==> src/rtl/dc_ex_stage_reg.sv <==
// Decode-to-execute pipeline register: valid/inst/pc/operands, flush to NOP, stall with per-operand forwarding.
// Optional held-cycle counter enabled by defining DC_EX_STALL_CNT_EN.
module dc_ex_stage_reg #(
  parameter int                 XLEN        = 32,
  parameter int                 NUM_OPS     = 2,
  parameter logic [XLEN-1:0]    RESET_PC    = '0,
  parameter logic [31:0]        NOP_INST    = 32'h0000_0013,
  parameter int                 STALL_CNT_W = 8
) (
  input  logic                    clk,
  input  logic                    resetn,
  input  logic                    in_valid,
  input  logic [31:0]             in_inst,
  input  logic [XLEN-1:0]         in_pc,
  input  logic [NUM_OPS*XLEN-1:0] in_ops,
  input  logic                    stall,
  input  logic                    flush,
  input  logic [NUM_OPS-1:0]      fwd_en,
  input  logic [NUM_OPS*XLEN-1:0] fwd_data,
  output logic                    out_valid,
  output logic [31:0]             out_inst,
  output logic [XLEN-1:0]         out_pc,
  output logic [NUM_OPS*XLEN-1:0] out_ops
`ifdef DC_EX_STALL_CNT_EN
  ,
  output logic [STALL_CNT_W-1:0]  held_cycles
`endif
);

  logic            valid_reg;
  logic [31:0]     inst_reg;
  logic [XLEN-1:0] pc_reg;

  // The stage advances on the falling clock edge.
  always_ff @(negedge clk or negedge resetn) begin
    if (!resetn) begin
      valid_reg <= 1'b0;
      inst_reg  <= NOP_INST;
      pc_reg    <= RESET_PC;
    end else if (flush) begin
      valid_reg <= 1'b0;
      inst_reg  <= NOP_INST;
    end else if (!stall) begin
      valid_reg <= in_valid;
      pc_reg    <= in_pc;
      inst_reg  <= in_valid ? in_inst : NOP_INST;
    end
  end

  genvar gi;
  generate
    for (gi = 0; gi < NUM_OPS; gi = gi + 1) begin : g_op
      logic [XLEN-1:0] op_reg;

      // Forwards only land in a real held instruction; bubbles keep zero operands.
      always_ff @(negedge clk or negedge resetn) begin
        if (!resetn) begin
          op_reg <= '0;
        end else if (flush) begin
          op_reg <= '0;
        end else if (stall) begin
          if (fwd_en[gi] && valid_reg)
            op_reg <= fwd_data[gi*XLEN +: XLEN];
        end else begin
          op_reg <= in_valid ? in_ops[gi*XLEN +: XLEN] : '0;
        end
      end

      assign out_ops[gi*XLEN +: XLEN] = op_reg;
    end
  endgenerate

  assign out_valid = valid_reg;
  assign out_inst  = inst_reg;
  assign out_pc    = pc_reg;

`ifdef DC_EX_STALL_CNT_EN
  logic [STALL_CNT_W-1:0] held_reg;

  // Saturating count of edges a valid instruction sits stalled here.
  always_ff @(negedge clk or negedge resetn) begin
    if (!resetn) begin
      held_reg <= '0;
    end else if (flush || !stall) begin
      held_reg <= '0;
    end else if (valid_reg && (held_reg != {STALL_CNT_W{1'b1}})) begin
      held_reg <= held_reg + STALL_CNT_W'(1);
    end
  end

  assign held_cycles = held_reg;
`endif

endmodule

==> config.mk <==
export PLATFORM = ihp-sg13g2
export DESIGN_NAME = dc_ex_stage_reg
export DESIGN_NICKNAME = d
export VERILOG_FILES = /design/src/rtl/dc_ex_stage_reg.sv
export SDC_FILE = /design/constraint.sdc
export NUM_CORES = 1
export LEC_CHECK = 0
export BUFFER_PORTS_ARGS = -buffer_cell sg13g2_buf_2
export CORE_MARGIN = 30
export CORE_UTILIZATION = 43
export CTS_BUF_LIST = sg13g2_buf_16
export CTS_CLUSTER_SIZE = 4
export DETAILED_ROUTE_END_ITERATION = 10
export GPL_TIMING_DRIVEN = 0
export MAX_ROUTING_LAYER = Metal4
export PLACE_DENSITY = 0.79
export SLEW_MARGIN = 20
export SYNTH_ARGS = -nofsm -noshare
export SYNTH_HDL_FRONTEND = slang
export SYNTH_SLANG_ARGS = --single-unit
==> constraint.sdc <==
create_clock -name clk -period 1 [get_ports clk]
set_clock_uncertainty 0.2 [all_clocks]
set_input_delay 0.25 -clock clk [delete_from_list [all_inputs] [get_ports clk]]
set_output_delay 0.25 -clock clk [all_outputs]
set_load 0.03 [all_outputs]
* Word-level counts from Yosys, hierarchy flattened
Cells that the tools add are included.
** Storage, ports and cells
- Register bits after elaboration :: 129
- Input port bits :: 199
- Output and inout bits :: 129
- Word-level logic and storage cells :: 26
** Cells by class
- Eq/ne operators :: 3
- Mux-type cells :: 13
- Bitwise logic cells :: 2
- Reduce and logical (&&, ||, !) cells :: 3
** Operator list (count)
- 2-to-1 mux 32 bit :: 11
- inequality test 3 x 1 -> 1 bit (second input constant) :: 2
- logical AND 1 bit :: 2
- 2-to-1 mux 1 bit :: 2
- inequality test 2 x 1 -> 1 bit (second input constant) :: 1
- inverter 1 bit :: 2
- AND reduction 2 bit :: 1

* Logic depth before layout (Yosys ltp)
Gate-level depths: netlist of the first run.
- Depth in word-level cells :: 4
- Depth in mapped cells :: 6
- Mapped depth without buffers :: 3

==> results.md, run 1 <==
- The flow ran to the end, but the final reports show violations.
- The final reports fail on fanout limit, setup timing.
- The uppermost layer routed is Metal4.
- For the worst setup path, the data arrival time is 1.14 ns.
- The routability congestion estimate from global placement is 0.783.
- The number of max-fanout violations in the final report is 1.
- The TritonCTS clock tree is built.
- The setup path with the least slack is of type input port to flop.
- In the final layout, the multi-input gates occupy 3090 µm².
- In this run, the number of DRC markers left after iteration 0 of detailed routing was 1424.
- The number of max-slew violations in the final report is 0.
- In this run the tightest slew margin relative to its limit is 90.5%.
- In this run the power density over the cells is 970 nW/µm².
- The number of violations of the max-capacitance limit is 0.
- The cell area that synthesis handed to floorplanning was 10700 µm².
- The initial antenna violation count is 0.
- Along the worst path, the maximum fanout reaches 8.
- Pin placement for this block handled 328 I/O pins.
- The via count is 9474.
- For this design the static power due to leakage is 495 nW.
- The Metal3 wirelength from detailed routing is 23500 µm.
- In this run, distinct cell masters in the synthesized netlist total 16.
- The instance count of the mapped netlist is 569.
- The global-route usage over all layers is 19.2%.
- The die covers 47500 µm².
- The synthesized area per cell is 18.8 µm².
- The final hold violation count is 0.
- The number of nets at the end of the flow is 1522.
- The core region is 24400 µm².
- The number of clock buffers added by TritonCTS is 49.
- The routed wirelength normalized by instance count is 50.2 µm.
- The register with the most flip-flops in the layout has 64 of them.
- The clock latency of the later-clocked register in the worst-skew pair is 0.32 ns.
- The width of the chip is 218 µm.
- The aggregate routed wire length is 66400 µm.
- Entering global routing, the biggest net connects 17 pins.
- In this run the remaining antenna-violating nets after routing total 0.
- Once routing completed, OpenROAD measured the worst setup slack at -0.674 ns.
- After detailed routing, the wire length on Metal2 is 30200 µm.
- OpenSTA, run right after detailed placement, puts the worst setup slack at -1.47 ns.
- The buffer depth of the longest clock path is 3.
- For this run, design rule violations remaining after detail routing come to 0.
- The number of warnings issued by yosys is 1.
- The layout overhead on the synthesized area is 124%.
- Per report_power, the combinational group accounts for 15.4% of the total.
- The switching share of power is 26.1%.
- The first-pass iteration count of the detailed router is 6.
- The row count is 41.
- Summed over all nets, the switching power comes to 6.07 mW.
- At the end of the flow the core is filled with cells to 98.2%.
- The startpoint class of the critical path is an input port.
- Summing all flip-flop and latch instances after layout gives 6550 µm².
- The part of the Yosys area used for sequential elements is 59.0%.
- The power share of the clock group is 50.7%.
- The clock slew at the register clock pins of the worst setup and hold paths is 0.03 ns.
- The cell sitting at the root of the clock tree is a sg13g2_buf_16.
- The post-synthesis net count is 768.
- Clock tree synthesis found a total of 129 sinks.
- The number of vias per cell after detailed routing is 7.17.
- Internal power comes to 17.2 mW.
- The first global-routing pass estimated 71500 µm of wire.
- The die is 218 µm tall.
- Buffers inserted to repair hold after CTS numbered 0.
- Setup repair after global routing could not meet its margin everywhere.
- At the pin with the least slew margin, the transition time is 0.239 ns.
- The total length of routed Metal4 wires is 12700 µm.
- Setup violations remaining at the end of the flow were counted as 387.
- Of the cells placed in the final design, the portion with a size suffix greater than 1 is 51.4%.
- Sequential cells account for 33.9% of the total power.
- The HPWL after detailed placement is 30600 µm.
- The via count of the first global-routing pass was 7582.
- Overall power consumption after layout is estimated at 23.2 mW.
- STA puts the critical path data required time at 0.47 ns.
- The worst-case IR drop observed on VDD is 20.7 mV.
- The inserted tap cell count is 0.
- The kind of capture point of the worst setup path is a flop.
- For this run the aggregate overflow at the end of global routing stands at 0.
- For this configuration, the core starts out at a cell density of 43.9%.
- The flop and latch count out of synthesis is 129.
- In this run the tool buffered the top-level ports with 327 buffer cells.
- The path type of the worst min-delay path is flop to flop.
- The layout filler cell count is 178.
- The H-tree depth is 5.
- The number of antenna diodes in the final layout is 0.
-- final cells by class --
type	instances	share of cell area, %
repair buffers	583	41.4
flip-flops and latches	129	27.4
multi-input cells	297	12.9
clock buffers	49	9.28
plain buffers	38	3.89
clock inverters	130	2.95
inverters	96	2.25
-- metal layers --
metal,GRT usage [%],vias to the layer above
Metal1,-,3555
Metal2,37.1,4650
Metal3,18.1,1269
Metal4,2.79,0
Metal5,-,-
-- per-stage QoR --
stage / area (µm²) / TNS [ns] / hold slack [ns] / std cells
floorplan: 11100 / -98.15 / 0.0840 / 569
global placement: 14000 / -342.38 / 0.0737 / 896
detailed placement: 14500 / -292.26 / 0.0777 / 962
CTS: 22500 / -144.28 / 0.101 / 1229
global route: 24000 / -164.34 / 0.139 / 1322
finish: 24000 / -161.06 / 0.124 / 1322
-- layout by cell type (no fill, tap or decap) --
master,netlist,routed
sg13g2_buf_16,6,128
sg13g2_a22oi_1,64,64
sg13g2_buf_4,5,5
sg13g2_and2_1,2,2
sg13g2_inv_1,97,223
sg13g2_inv_4,0,3
sg13g2_mux2_1,32,32
sg13g2_dfrbpq_2,0,129
sg13g2_buf_2,20,221
sg13g2_nor2_2,1,1
sg13g2_buf_1,4,139
sg13g2_nor2b_2,1,1
sg13g2_nand2_1,34,22
sg13g2_o21ai_1,96,96
sg13g2_nand2_2,3,15
sg13g2_buf_8,11,177
sg13g2_nand3_1,64,64
-- power by group through the flow --
stage / Sequential (mW) / Clock [mW] / Combinational [mW]
5_1_grt: 7.87 / 12.1 / 3.68
3_3_place_gp: 7.77 / 0.556 / 1.75
2_1_floorplan: 8.14 / 0.556 / 0.539
3_5_place_dp: 7.76 / 0.556 / 1.84
4_1_cts: 7.83 / 10.6 / 3.03
6_report: 7.87 / 11.8 / 3.59
-- critical path: stages --
cell	delay, ns
sg13g2_buf_8	0.06
sg13g2_nor2_2	0.09
sg13g2_buf_8	0.11
sg13g2_buf_8	0.08
sg13g2_buf_8	0.06
sg13g2_nand2_2	0.13
sg13g2_buf_8	0.13
sg13g2_buf_16	0.08
sg13g2_o21ai_1	0.14
-- kinds of logic after synthesis --
| group | synth area share, % |
|---|---|
| AO/OA/AOI/OAI | 14.6 |
| buffers and inverters | 12.5 |
| flip-flops | 59.0 |
| AND/OR/NAND/NOR | 8.42 |
| multiplexers | 5.42 |
-- cell usage after synthesis (all sizes together) --
master  count  area, µm²
a22oi      64        694
nand2      37        279
nor2        1       10.9
and2        2       18.1
nor2b       1       12.7
buf        46        815
dfrbpq    129       6320
inv        97        528
mux2       32        581
o21ai      96        871
nand3      64        581
-- worst paths after layout --
kind / startpoint / end / slack [ns] / depth (start not counted)
max in group asynchronous: resetn / g_op[0].op_reg[4] / -0.19 / 6
setup reg to reg: out_valid / g_op[0].op_reg[23] / -0.54 / 6
min in group asynchronous: resetn / g_op[0].op_reg[13] / 0.60 / 4
hold reg to reg: g_op[1].op_reg[25] / g_op[1].op_reg[25] / 0.12 / 2
hold / removal: g_op[1].op_reg[25] / g_op[1].op_reg[25] / 0.12 / 2
setup / recovery: stall / out_inst[21] / -0.67 / 9
-- what timing repair did --
| item | CTS | global route |
|---|---|---|
| pin swaps | 25 | 44 |
| setup endpoints to repair | 387 | 382 |
| setup buffers | 94 | 107 |
| gates cloned | 0 | 0 |
| gates resized for setup | 544 | 98 |
No activity file was read; power rests on OpenSTA's default activity.
==> run 2, diff against run 1 <==
--- a/config.mk
+++ b/config.mk
@@ -5,15 +5,16 @@
 export SDC_FILE = /design/constraint.sdc
 export NUM_CORES = 1
 export LEC_CHECK = 0
+export ABC_AREA = 1
 export BUFFER_PORTS_ARGS = -buffer_cell sg13g2_buf_2
 export CORE_MARGIN = 30
-export CORE_UTILIZATION = 43
+export CORE_UTILIZATION = 44
 export CTS_BUF_LIST = sg13g2_buf_16
 export CTS_CLUSTER_SIZE = 4
 export DETAILED_ROUTE_END_ITERATION = 10
 export GPL_TIMING_DRIVEN = 0
 export MAX_ROUTING_LAYER = Metal4
-export PLACE_DENSITY = 0.79
+export PLACE_DENSITY = 0.78
 export SLEW_MARGIN = 20
 export SYNTH_ARGS = -nofsm -noshare
 export SYNTH_HDL_FRONTEND = slang
==> run 2 against run 1 <==
Against the previous run:
- the run still ends with fanout limit, setup timing unresolved
- non-clock buffer count shrank 31
- cell count up 7.9%
- highest routed layer unchanged
- routed wire length down 0.64%
- area after synthesis up 12%
- power rose by 2.7%
- first-iteration DRC count shrank 26%
- critical path depth decreased by 8
- core utilization shrank 2.9 points
- die area increased by 6.6%
- setup slack improved by 0.019 ns
==> results.md, run 2 <==
- The leakage dissipation is 537 nW.
- The tool flagged a number of max-cap violations equal to 0.
- In the synthesized netlist, the cells that appear most often are sg13g2_dfrbpq_1 (129), sg13g2_nand2_1 (98), sg13g2_nor2b_1 (69).
- IR analysis of the VDD net gives a maximum drop of 16.9 mV.
- In the global route stage, overall resource usage came out at 19.2%.
- The largest area contributor in the synthesized netlist is sg13g2_dfrbpq_1.
- Among all flip-flop cells after synthesis, the most frequent one is sg13g2_dfrbpq_1.
- Routability-driven placement finished with a final weighted congestion of 0.768.
- The first-pass iteration count of the detailed router is 5.
- The sum of net half-perimeters after detailed placement is 30600 µm.
- The total DRC errors in the routed layout is 0.
- The worst setup path is captured at an output pin.
- The layer flagged by global routing as most heavily used is Metal2.
- The library cell used most frequently in the layout, excluding fill and tap cells, is sg13g2_buf_2.
- The relative slew slack is 93.0%.
- The clock tree synthesis step divided the H-tree into 5 levels.
- Global routing used 37.1% of the available Metal2 tracks.
- The post-synthesis net count is 903.
- The final hold violation count was 0.
- The count of buffers added on input and output ports is 326.
- For the worst flop-to-flop path, the logic depth is 9.
- The cell count after synthesis came out at 704.
- The number of max-fanout violations in the final report came to 1.
- The clock slew at the register clock pins of the worst setup and hold paths is 0.08 ns.
- Walking the worst path, the cells encountered are buf_8.
- The clock reaches the later pin of the worst-skew pair after 0.32 ns.
- The worst register-to-register path begins at out_valid.
- The cell area after synthesis is 12000 µm².
- During I/O placement, the number of pins put on the boundary was 328.
- The via count of the first global-routing pass came to 8225.
- In this run the number of cells on the critical path is 1.
- The checks that failed: fanout limit, setup timing.
- The row count is 43.
- The initial antenna violation count is 0.
- The endpoint of the worst-slack reg-to-reg timing path is g_op[1].op_reg[5].
- The first global-routing pass estimated 76400 µm of wire.
- Counting every sink on the clock net gives 129.
- The buffer depth of the longest clock path is 3.
- The critical path endpoint is out_ops[15].
- The endpoint arrival time on the critical path is 1.20 ns.
- The sequential cells in the finished layout cover a total of 6550 µm².
- The filler-free cell count of the finished design is 1426.
- 0 antenna diodes ended up in the layout.
- The violation count after the first detailed-route iteration is 1056.
- The critical path is of the flop to output pin type.
- At the worst endpoint, the required time is 0.55 ns.
- The layout filler cell count is 404.
- The cell family contributing the most delay on the critical path is flip-flops.
- For the pin with the worst max-slew slack, the measured transition is 0.176 ns.
- The share of the synthesized area in the top cell type is 52.8%.
- The worst setup path is launched from a flop.
- The Metal4 capacity usage during global routing is 2.75%.
- The number of max-slew violations in the final report was 0.
- The area growth from synthesis to layout is 113%.
- The multi-input combinational cells in the finished layout cover a total of 5140 µm².
- The die is 225 µm tall.
- After floorplanning, the core was sized to cover 26800 µm².
- In this run the remaining antenna-violating nets after routing total 0.
- Setup repair after global routing could not meet its margin everywhere.
- For this design, the CTS-stage hold fixing added 0 buffers.
- The via count is 9384.
- The register with the most flip-flops in the layout has 64 of them.
- The number of instances in the placed design is 1094.
- In this run the worst path has a maximum fanout of 2.
- The number of clock buffers added by TritonCTS is 49.
- The count of final setup violators is 385.
- The library cells used most frequently in the layout, excluding fill and tap cells, are sg13g2_buf_2 (209), sg13g2_buf_8 (184), sg13g2_inv_1 (162), sg13g2_dfrbpq_2 (129), sg13g2_buf_16 (126).
- Wires add up to 66000 µm.
- The largest individual stage delay along the critical path comes from the cell sg13g2_dfrbpq_2.
- The initial core utilization is 44.7%.
- The number of vias per cell after detailed routing is 6.58.
- The path class of the tightest hold or removal check is flop to flop.
- The number of buffers and inverters on the critical path is 1.
- The width of the chip is 225 µm.
- TritonCTS built the clock tree.
- The largest stage delay on the critical path is 0.25 ns.
- The final-layout worst hold slack is 0.107 ns.
- Across all register-to-register paths, the minimum setup slack is -0.40 ns.
- The final worst setup slack is -0.654 ns.
- The routed wirelength normalized by instance count is 46.3 µm.
- The fraction of final layout cells with drive strength greater than 1 is 59.8%.
- The distinct cell type count after synthesis is 18.
- Entering global routing, the biggest net connects 17 pins.
- Across the placement rows, the number of tap cells is 0.
- The clock root buffer master is sg13g2_buf_16.
- The net count of the finished layout is 1626.
- After synthesis, the cell types taking the most area are sg13g2_dfrbpq_1 (53%), sg13g2_nor2b_2 (6.3%), sg13g2_nand2_1 (5.9%).
- The part of the Yosys area used for sequential elements is 52.8%.
- The most used standard cell by instance count after synthesis is sg13g2_dfrbpq_1.
- For this run, the number of Yosys warnings is 1.
- The flow ran to the end, but the final reports show violations.
- The flop and latch count out of synthesis is 129.
- The post-route core utilization is 95.3%.
- Power spread over the standard cell area amounts to 936 nW/µm².
- The floorplan step defined a die boundary enclosing 50600 µm².
- Each instance of the synthesized netlist takes up on average 17.0 µm².
- Global routing used 18.1% of the available Metal3 tracks.
- For this run the aggregate overflow at the end of global routing stands at 0.
- In this run the worst setup path begins at g_op[0].op_reg[15].
-- run 2: cell count changes after synthesis, moves of 58 or more --
| cell | change |
|---|---|
| sg13g2_nor2b_2 | +58 |
| sg13g2_a22oi_1 | -64 |
| sg13g2_nand2b_1 | +64 |
| sg13g2_nor2_1 | +64 |
| sg13g2_inv_1 | -60 |
| sg13g2_nand2_1 | +64 |
| sg13g2_nor2b_1 | +69 |
| sg13g2_o21ai_1 | -63 |
-- run 2: layer usage --
metal | wire length [µm] | part of all wire [%]
Metal2 | 33900 | 51
Metal3 | 23400 | 35
Metal4 | 8730 | 13
Metal5 | 0 | 0
-- run 2: logic make-up (layout without fill, tap and decap cells) --
| kind of cell | Yosys count | count (layout) | synth area share [%] |
|---|---|---|---|
| multiplexers | 32 | 32 | 4.85 |
| flip-flops | 129 | 129 | 52.8 |
| AND/OR/NAND/NOR | 426 | 426 | 31.8 |
| AO/OA/AOI/OAI | 33 | 33 | 2.50 |
| buffers and inverters | 84 | 806 | 8.07 |
-- run 2: report_power, final --
group / switching, mW / total (mW) / internal, mW
combinational: 1.76 / 4.26 / 2.50
clock: 4.08 / 11.6 / 7.52
sequential: 0.332 / 8.00 / 7.67
-- run 2: worst min-delay path, delay by kind of cell (launching register included) --
kind,cells,cell delay (ns)
flip-flops,1,0.19
AO/OA/AOI/OAI,1,0.04
AND/OR/NAND/NOR,1,0.04
-- run 2: layout make-up --
class | instances | area share [%]
Clock inverter | 130 | 2.78
Multi-Input combinational cell | 491 | 20.1
Timing Repair Buffer | 553 | 37.8
Clock buffer | 49 | 8.72
Buffer | 37 | 4.01
Sequential cell | 129 | 25.7
Inverter | 37 | 0.897
-- run 2: worst min path at each step --
| stage | end | cells past startpoint | startpoint |
|---|---|---|---|
| 2_1_floorplan | out_inst[0] | 2 | out_inst[0] |
| 3_3_place_gp | out_inst[19] | 2 | out_inst[19] |
| 3_5_place_dp | out_inst[24] | 2 | out_inst[24] |
| 4_1_cts | out_inst[11] | 2 | out_inst[11] |
| 5_1_grt | out_inst[14] | 2 | out_inst[14] |
| 6_report | out_inst[14] | 2 | out_inst[14] |
-- run 2: per-stage QoR --
step           power [mW]  setup TNS (ns)  area, µm²  setup WS, ns
6_report             23.9         -145.81      25500        -0.654
5_1_grt              24.4         -150.94      25500        -0.693
4_1_cts              22.3         -141.36      24400        -0.606
3_5_place_dp         10.7         -261.08      15700         -1.23
3_3_place_gp         10.6         -356.78      15200         -1.84
2_1_floorplan        9.70         -107.54      12300        -0.639
-- run 2: what timing repair did --
action                     in CTS  in global routing
pin swaps                      67                 36
gates cloned                    0                  0
setup endpoints to repair     387                383
setup buffers                 118                 63
resized for setup             610                162
==> run 3, diff against run 2 <==
--- a/config.mk
+++ b/config.mk
@@ -8,13 +8,13 @@
 export ABC_AREA = 1
 export BUFFER_PORTS_ARGS = -buffer_cell sg13g2_buf_2
 export CORE_MARGIN = 30
-export CORE_UTILIZATION = 44
+export CORE_UTILIZATION = 50
 export CTS_BUF_LIST = sg13g2_buf_16
 export CTS_CLUSTER_SIZE = 4
 export DETAILED_ROUTE_END_ITERATION = 10
 export GPL_TIMING_DRIVEN = 0
 export MAX_ROUTING_LAYER = Metal4
-export PLACE_DENSITY = 0.78
+export PLACE_DENSITY = 0.84
 export SLEW_MARGIN = 20
 export SYNTH_ARGS = -nofsm -noshare
 export SYNTH_HDL_FRONTEND = slang
==> constraint.sdc (replaced) <==
create_clock -name clk -period 2 [get_ports clk]
set_clock_uncertainty 0.2 [all_clocks]
set_input_delay 0.5 -clock clk [delete_from_list [all_inputs] [get_ports clk]]
set_output_delay 0.5 -clock clk [all_outputs]
set_load 0.03 [all_outputs]
==> run 3 against run 2 <==
Against the previous run:
- the run now fails in clock tree synthesis (4_1_cts)
- synthesized cell count stayed put
- area after synthesis stayed put
==> results.md, run 3 <==
- Synthesis produced a netlist with a net count of 903.
- The distinct cell type count after synthesis is 18.
- The width of the chip is 215 µm.
- The number of warnings issued by yosys is 1.
- By area the synthesized netlist is led by sg13g2_dfrbpq_1 (53%), sg13g2_nor2b_2 (6.3%), sg13g2_nand2_1 (5.9%).
- The row count is 40.
- Sequential elements use 52.8% of the synthesized area.
- The synthesized design spends more area on one cell type than any other, namely sg13g2_dfrbpq_1.
- Summing all placed instances gives a cell area of 15400 µm².
- The most common flop cell mapped by yosys is sg13g2_dfrbpq_1.
- For this configuration, the core starts out at a cell density of 51.4%.
- Ranked by instance count, the synthesized netlist is headed by sg13g2_dfrbpq_1 (129), sg13g2_nand2_1 (98), sg13g2_nor2b_1 (69).
- The clock net sink count is 129.
- The die is 215 µm tall.
- The flow did not finish.
- The clock root buffer master is sg13g2_buf_16.
- In this run the count of I/O pins placed on the die edge is 328.
- The stage where the run came to a stop is clock tree synthesis (4_1_cts).
- The flop and latch count out of synthesis is 129.
- The tool reported: "[ERROR DPL-0033] detailed placement checks failed during check placement".
- Of the post-synthesis cell area, the dominant cell type holds 52.8%.
- Counting the buffers created by CTS gives 49.
- The synthesized area per cell is 17.0 µm².
- The post-cts resize count is 696.
- After legalization and detailed placement, the total HPWL measured 29900 µm.
- Routability-driven placement finished with a final weighted congestion of 0.758.
- The cell area that synthesis handed to floorplanning was 12000 µm².
- Counting along the longest clock path gives a buffer depth of 3.
- Hold repair after CTS inserted 0 buffers.
- The count of buffers from port buffering is 326.
- The clock tree synthesis step divided the H-tree into 5 levels.
- The buffers inserted during post-CTS setup optimization is 102.
- Yosys instantiated no cell more often than sg13g2_dfrbpq_1.
- The instance count of the mapped netlist is 704.
[run 3: cell counts after synthesis]
Identical to the previous run, type by type.
[run 3: kinds of logic after synthesis]
group	Yosys count	share of synthesized area (%)
compound gates	33	2.50
buf+inv	84	8.07
flops	129	52.8
mux	32	4.85
simple gates	426	31.8
[run 3: through the flow]
step | TNS (ns) | setup slack, ns | cells
after floorplan | -46.25 | -0.389 | 704
after global placement | -256.62 | -1.55 | 1030
after detailed placement | -175.11 | -0.907 | 1094
==> run 4, diff against run 3 <==
--- a/config.mk
+++ b/config.mk
@@ -8,13 +8,10 @@
 export ABC_AREA = 1
 export BUFFER_PORTS_ARGS = -buffer_cell sg13g2_buf_2
 export CORE_MARGIN = 30
-export CORE_UTILIZATION = 50
-export CTS_BUF_LIST = sg13g2_buf_16
-export CTS_CLUSTER_SIZE = 4
+export CORE_UTILIZATION = 35
 export DETAILED_ROUTE_END_ITERATION = 10
 export GPL_TIMING_DRIVEN = 0
-export MAX_ROUTING_LAYER = Metal4
-export PLACE_DENSITY = 0.84
+export PLACE_DENSITY_LB_ADDON = 0.15
 export SLEW_MARGIN = 20
 export SYNTH_ARGS = -nofsm -noshare
 export SYNTH_HDL_FRONTEND = slang
==> run 4 against run 3 <==
Against the previous run:
- the flow now finishes, with violations (fanout limit, setup timing)
==> results.md, run 4 (synthesis results as in run 2) <==
- The slew at the pin closest to its max-slew limit is 0.239 ns.
- The kind of capture point of the worst setup path is an output pin.
- Clock latency on the worst-skew pair, taken at its later pin, is 0.37 ns.
- The initial core utilization is 35.8%.
- TritonCTS built the clock tree.
- The largest stage delay on the critical path is 0.21 ns.
- The routed wirelength normalized by instance count is 31.4 µm.
- Cells fill 70.2% of the core in the end.
- At the end of routability-driven placement, the weighted congestion stood at 0.591.
- The pin count of the biggest net entering global routing is 17.
- The clock buffer count from CTS is 49.
- Summed over all layers, the routed wires come to 43700 µm.
- The worst-case reg-to-reg path depth is 10.
- The worst hold path was traced through 2 stages.
- The post-cts hold buffer count is 0.
- The area growth from synthesis to layout is 96.3%.
- STA classifies the critical path startpoint as a flop.
- In this run the core area contains 48 standard-cell rows.
- The inserted tap cell count is 0.
- 0 antenna diodes ended up in the layout.
- The global-route usage over all layers is 9.15%.
- The die height is 245 µm.
- The final-layout worst hold slack is 0.104 ns.
- The cell area power density is 417 nW/µm².
- Leaving out fill and tap cells, the most frequent cell in the layout is sg13g2_buf_2.
- The endpoint arrival time on the critical path is 1.70 ns.
- The flow ran to the end, but the final reports show violations.
- The first global-routing pass estimated 60500 µm of wire.
- After global routing the overflow that remains totals 0.
- For this run, design rule violations remaining after detail routing come to 0.
- The buffer depth of the longest clock path is 3.
- The signal on the critical path passes through buf_8.
- The number of buffers and inverters on the critical path is 1.
- The area of the die is 60000 µm².
- Timing analysis after detailed placement gives a worst setup slack of -0.981 ns.
- The register with the most flip-flops in the layout has 64 of them.
- The core region is 33400 µm².
- The wire-length estimate of the detail-placed layout is 31200 µm.
- The slowest stage of the critical path is the sg13g2_dfrbpq_2 cell.
- The initial antenna violation count is 0.
- For this design the top-level I/O count stands at 328.
- The die is 245 µm wide.
- The leakage dissipation is 937 nW.
- IR analysis of the VDD net gives a maximum drop of 9.12 mV.
- The post-route netlist has 60.3% of its cells at a drive strength greater than 1.
- Max-cap violations in this run came to 0.
- The critical path is of the flop to output pin type.
- Setup repair after global routing could not meet its margin everywhere.
- On the critical path the largest part of the delay comes from flip-flops.
- The required time reported for the critical path endpoint is 1.30 ns.
- The top cell types in the final layout, fill and taps aside, are sg13g2_buf_2 (210), sg13g2_buf_8 (207), sg13g2_inv_1 (162), sg13g2_dfrbpq_2 (129), sg13g2_nor2b_2 (104).
- The number of max-slew violations in the final report was 0.
- The critical-path maximum fanout is 2.
- The cell sitting at the root of the clock tree is a sg13g2_buf_8.
- After filler insertion, the fill cell instance count of the layout stands at 1497.
- The clock net sink count is 129.
- The count of buffers from port buffering is 326.
- The number of max-fanout violations in the final report is 1.
- The remaining antenna violation count is 0.
- The first routing iteration left 399 violations.
- The relative slew slack is 90.5%.
- The final hold violation count was 0.
- The count of final setup violators is 255.
- The via count is 7014.
- In this run the number of cells on the critical path is 1.
- The first-pass iteration count of the detailed router is 5.
- In this run the number of H-tree levels came out at 5.
- In the routed layout, each cell is associated on average with a via count of 5.04.
- The via count of the first global-routing pass is 7469.
- The final reports fail on fanout limit, setup timing.
- The tightest min-delay check is of the flop to flop type.
- The clock slew at the register clock pins of the worst setup and hold paths is 0.04 ns.
- The number of nets at the end of the flow is 1591.
- The final worst setup slack is -0.399 ns.
[run 4: timing repair]
| item | 4_1_cts | 5_1_grt |
|---|---|---|
| setup endpoints to repair | 362 | 243 |
| gates cloned | 0 | 0 |
| setup buffers | 86 | 47 |
| pin swaps | 54 | 39 |
| resized for setup | 653 | 159 |
[run 4: report_power, final]
group / total (mW) / internal (mW) / switching, mW
combinational: 1.85 / 1.14 / 0.712
clock: 3.97 / 2.58 / 1.40
sequential: 3.97 / 3.84 / 0.126
total: 9.79 / 7.55 / 2.23
[run 4: layer usage]
layer / vias up / wire length, µm / track usage [%]
Metal1: 3697 / - / -
Metal2: 3169 / 24500 / 23.3
Metal3: 148 / 17600 / 13.9
Metal4: 0 / 1540 / 0.470
Metal5: - / 0 / 0
[run 4: layout make-up]
type | instances | area, µm² | share of cell area (%)
flip-flops and latches | 129 | 6550 | 27.9
repair buffers | 517 | 8260 | 35.2
multi-input cells | 491 | 5180 | 22.0
plain buffers | 38 | 1060 | 4.51
clock buffers | 49 | 1500 | 6.41
inverters | 37 | 225 | 0.958
clock inverters | 130 | 708 | 3.01
[run 4: path summary, 6_finish.rpt]
kind | start | endpoint | slack [ns]
max in group asynchronous | resetn | out_inst[15] | 0.01
worst max register to register | out_valid | g_op[0].op_reg[13] | 0.72
min in group asynchronous | resetn | g_op[0].op_reg[0] | 1.26
worst min register to register | out_inst[23] | out_inst[23] | 0.10
worst max-delay path | out_pc[16] | out_pc[16] | -0.40
worst min-delay path | out_inst[23] | out_inst[23] | 0.10
[run 4: metrics by stage]
step | std cells | setup TNS [ns] | total power, mW | instance area, µm²
after floorplan | 704 | -46.25 | 4.77 | 12000
after global placement | 1030 | -273.75 | 5.25 | 15000
after detailed placement | 1094 | -170.29 | 5.28 | 15400
after CTS | 1355 | -68.28 | 9.59 | 22200
after global routing | 1391 | -72.92 | 10.2 | 23500
final | 1391 | -64.59 | 9.79 | 23500
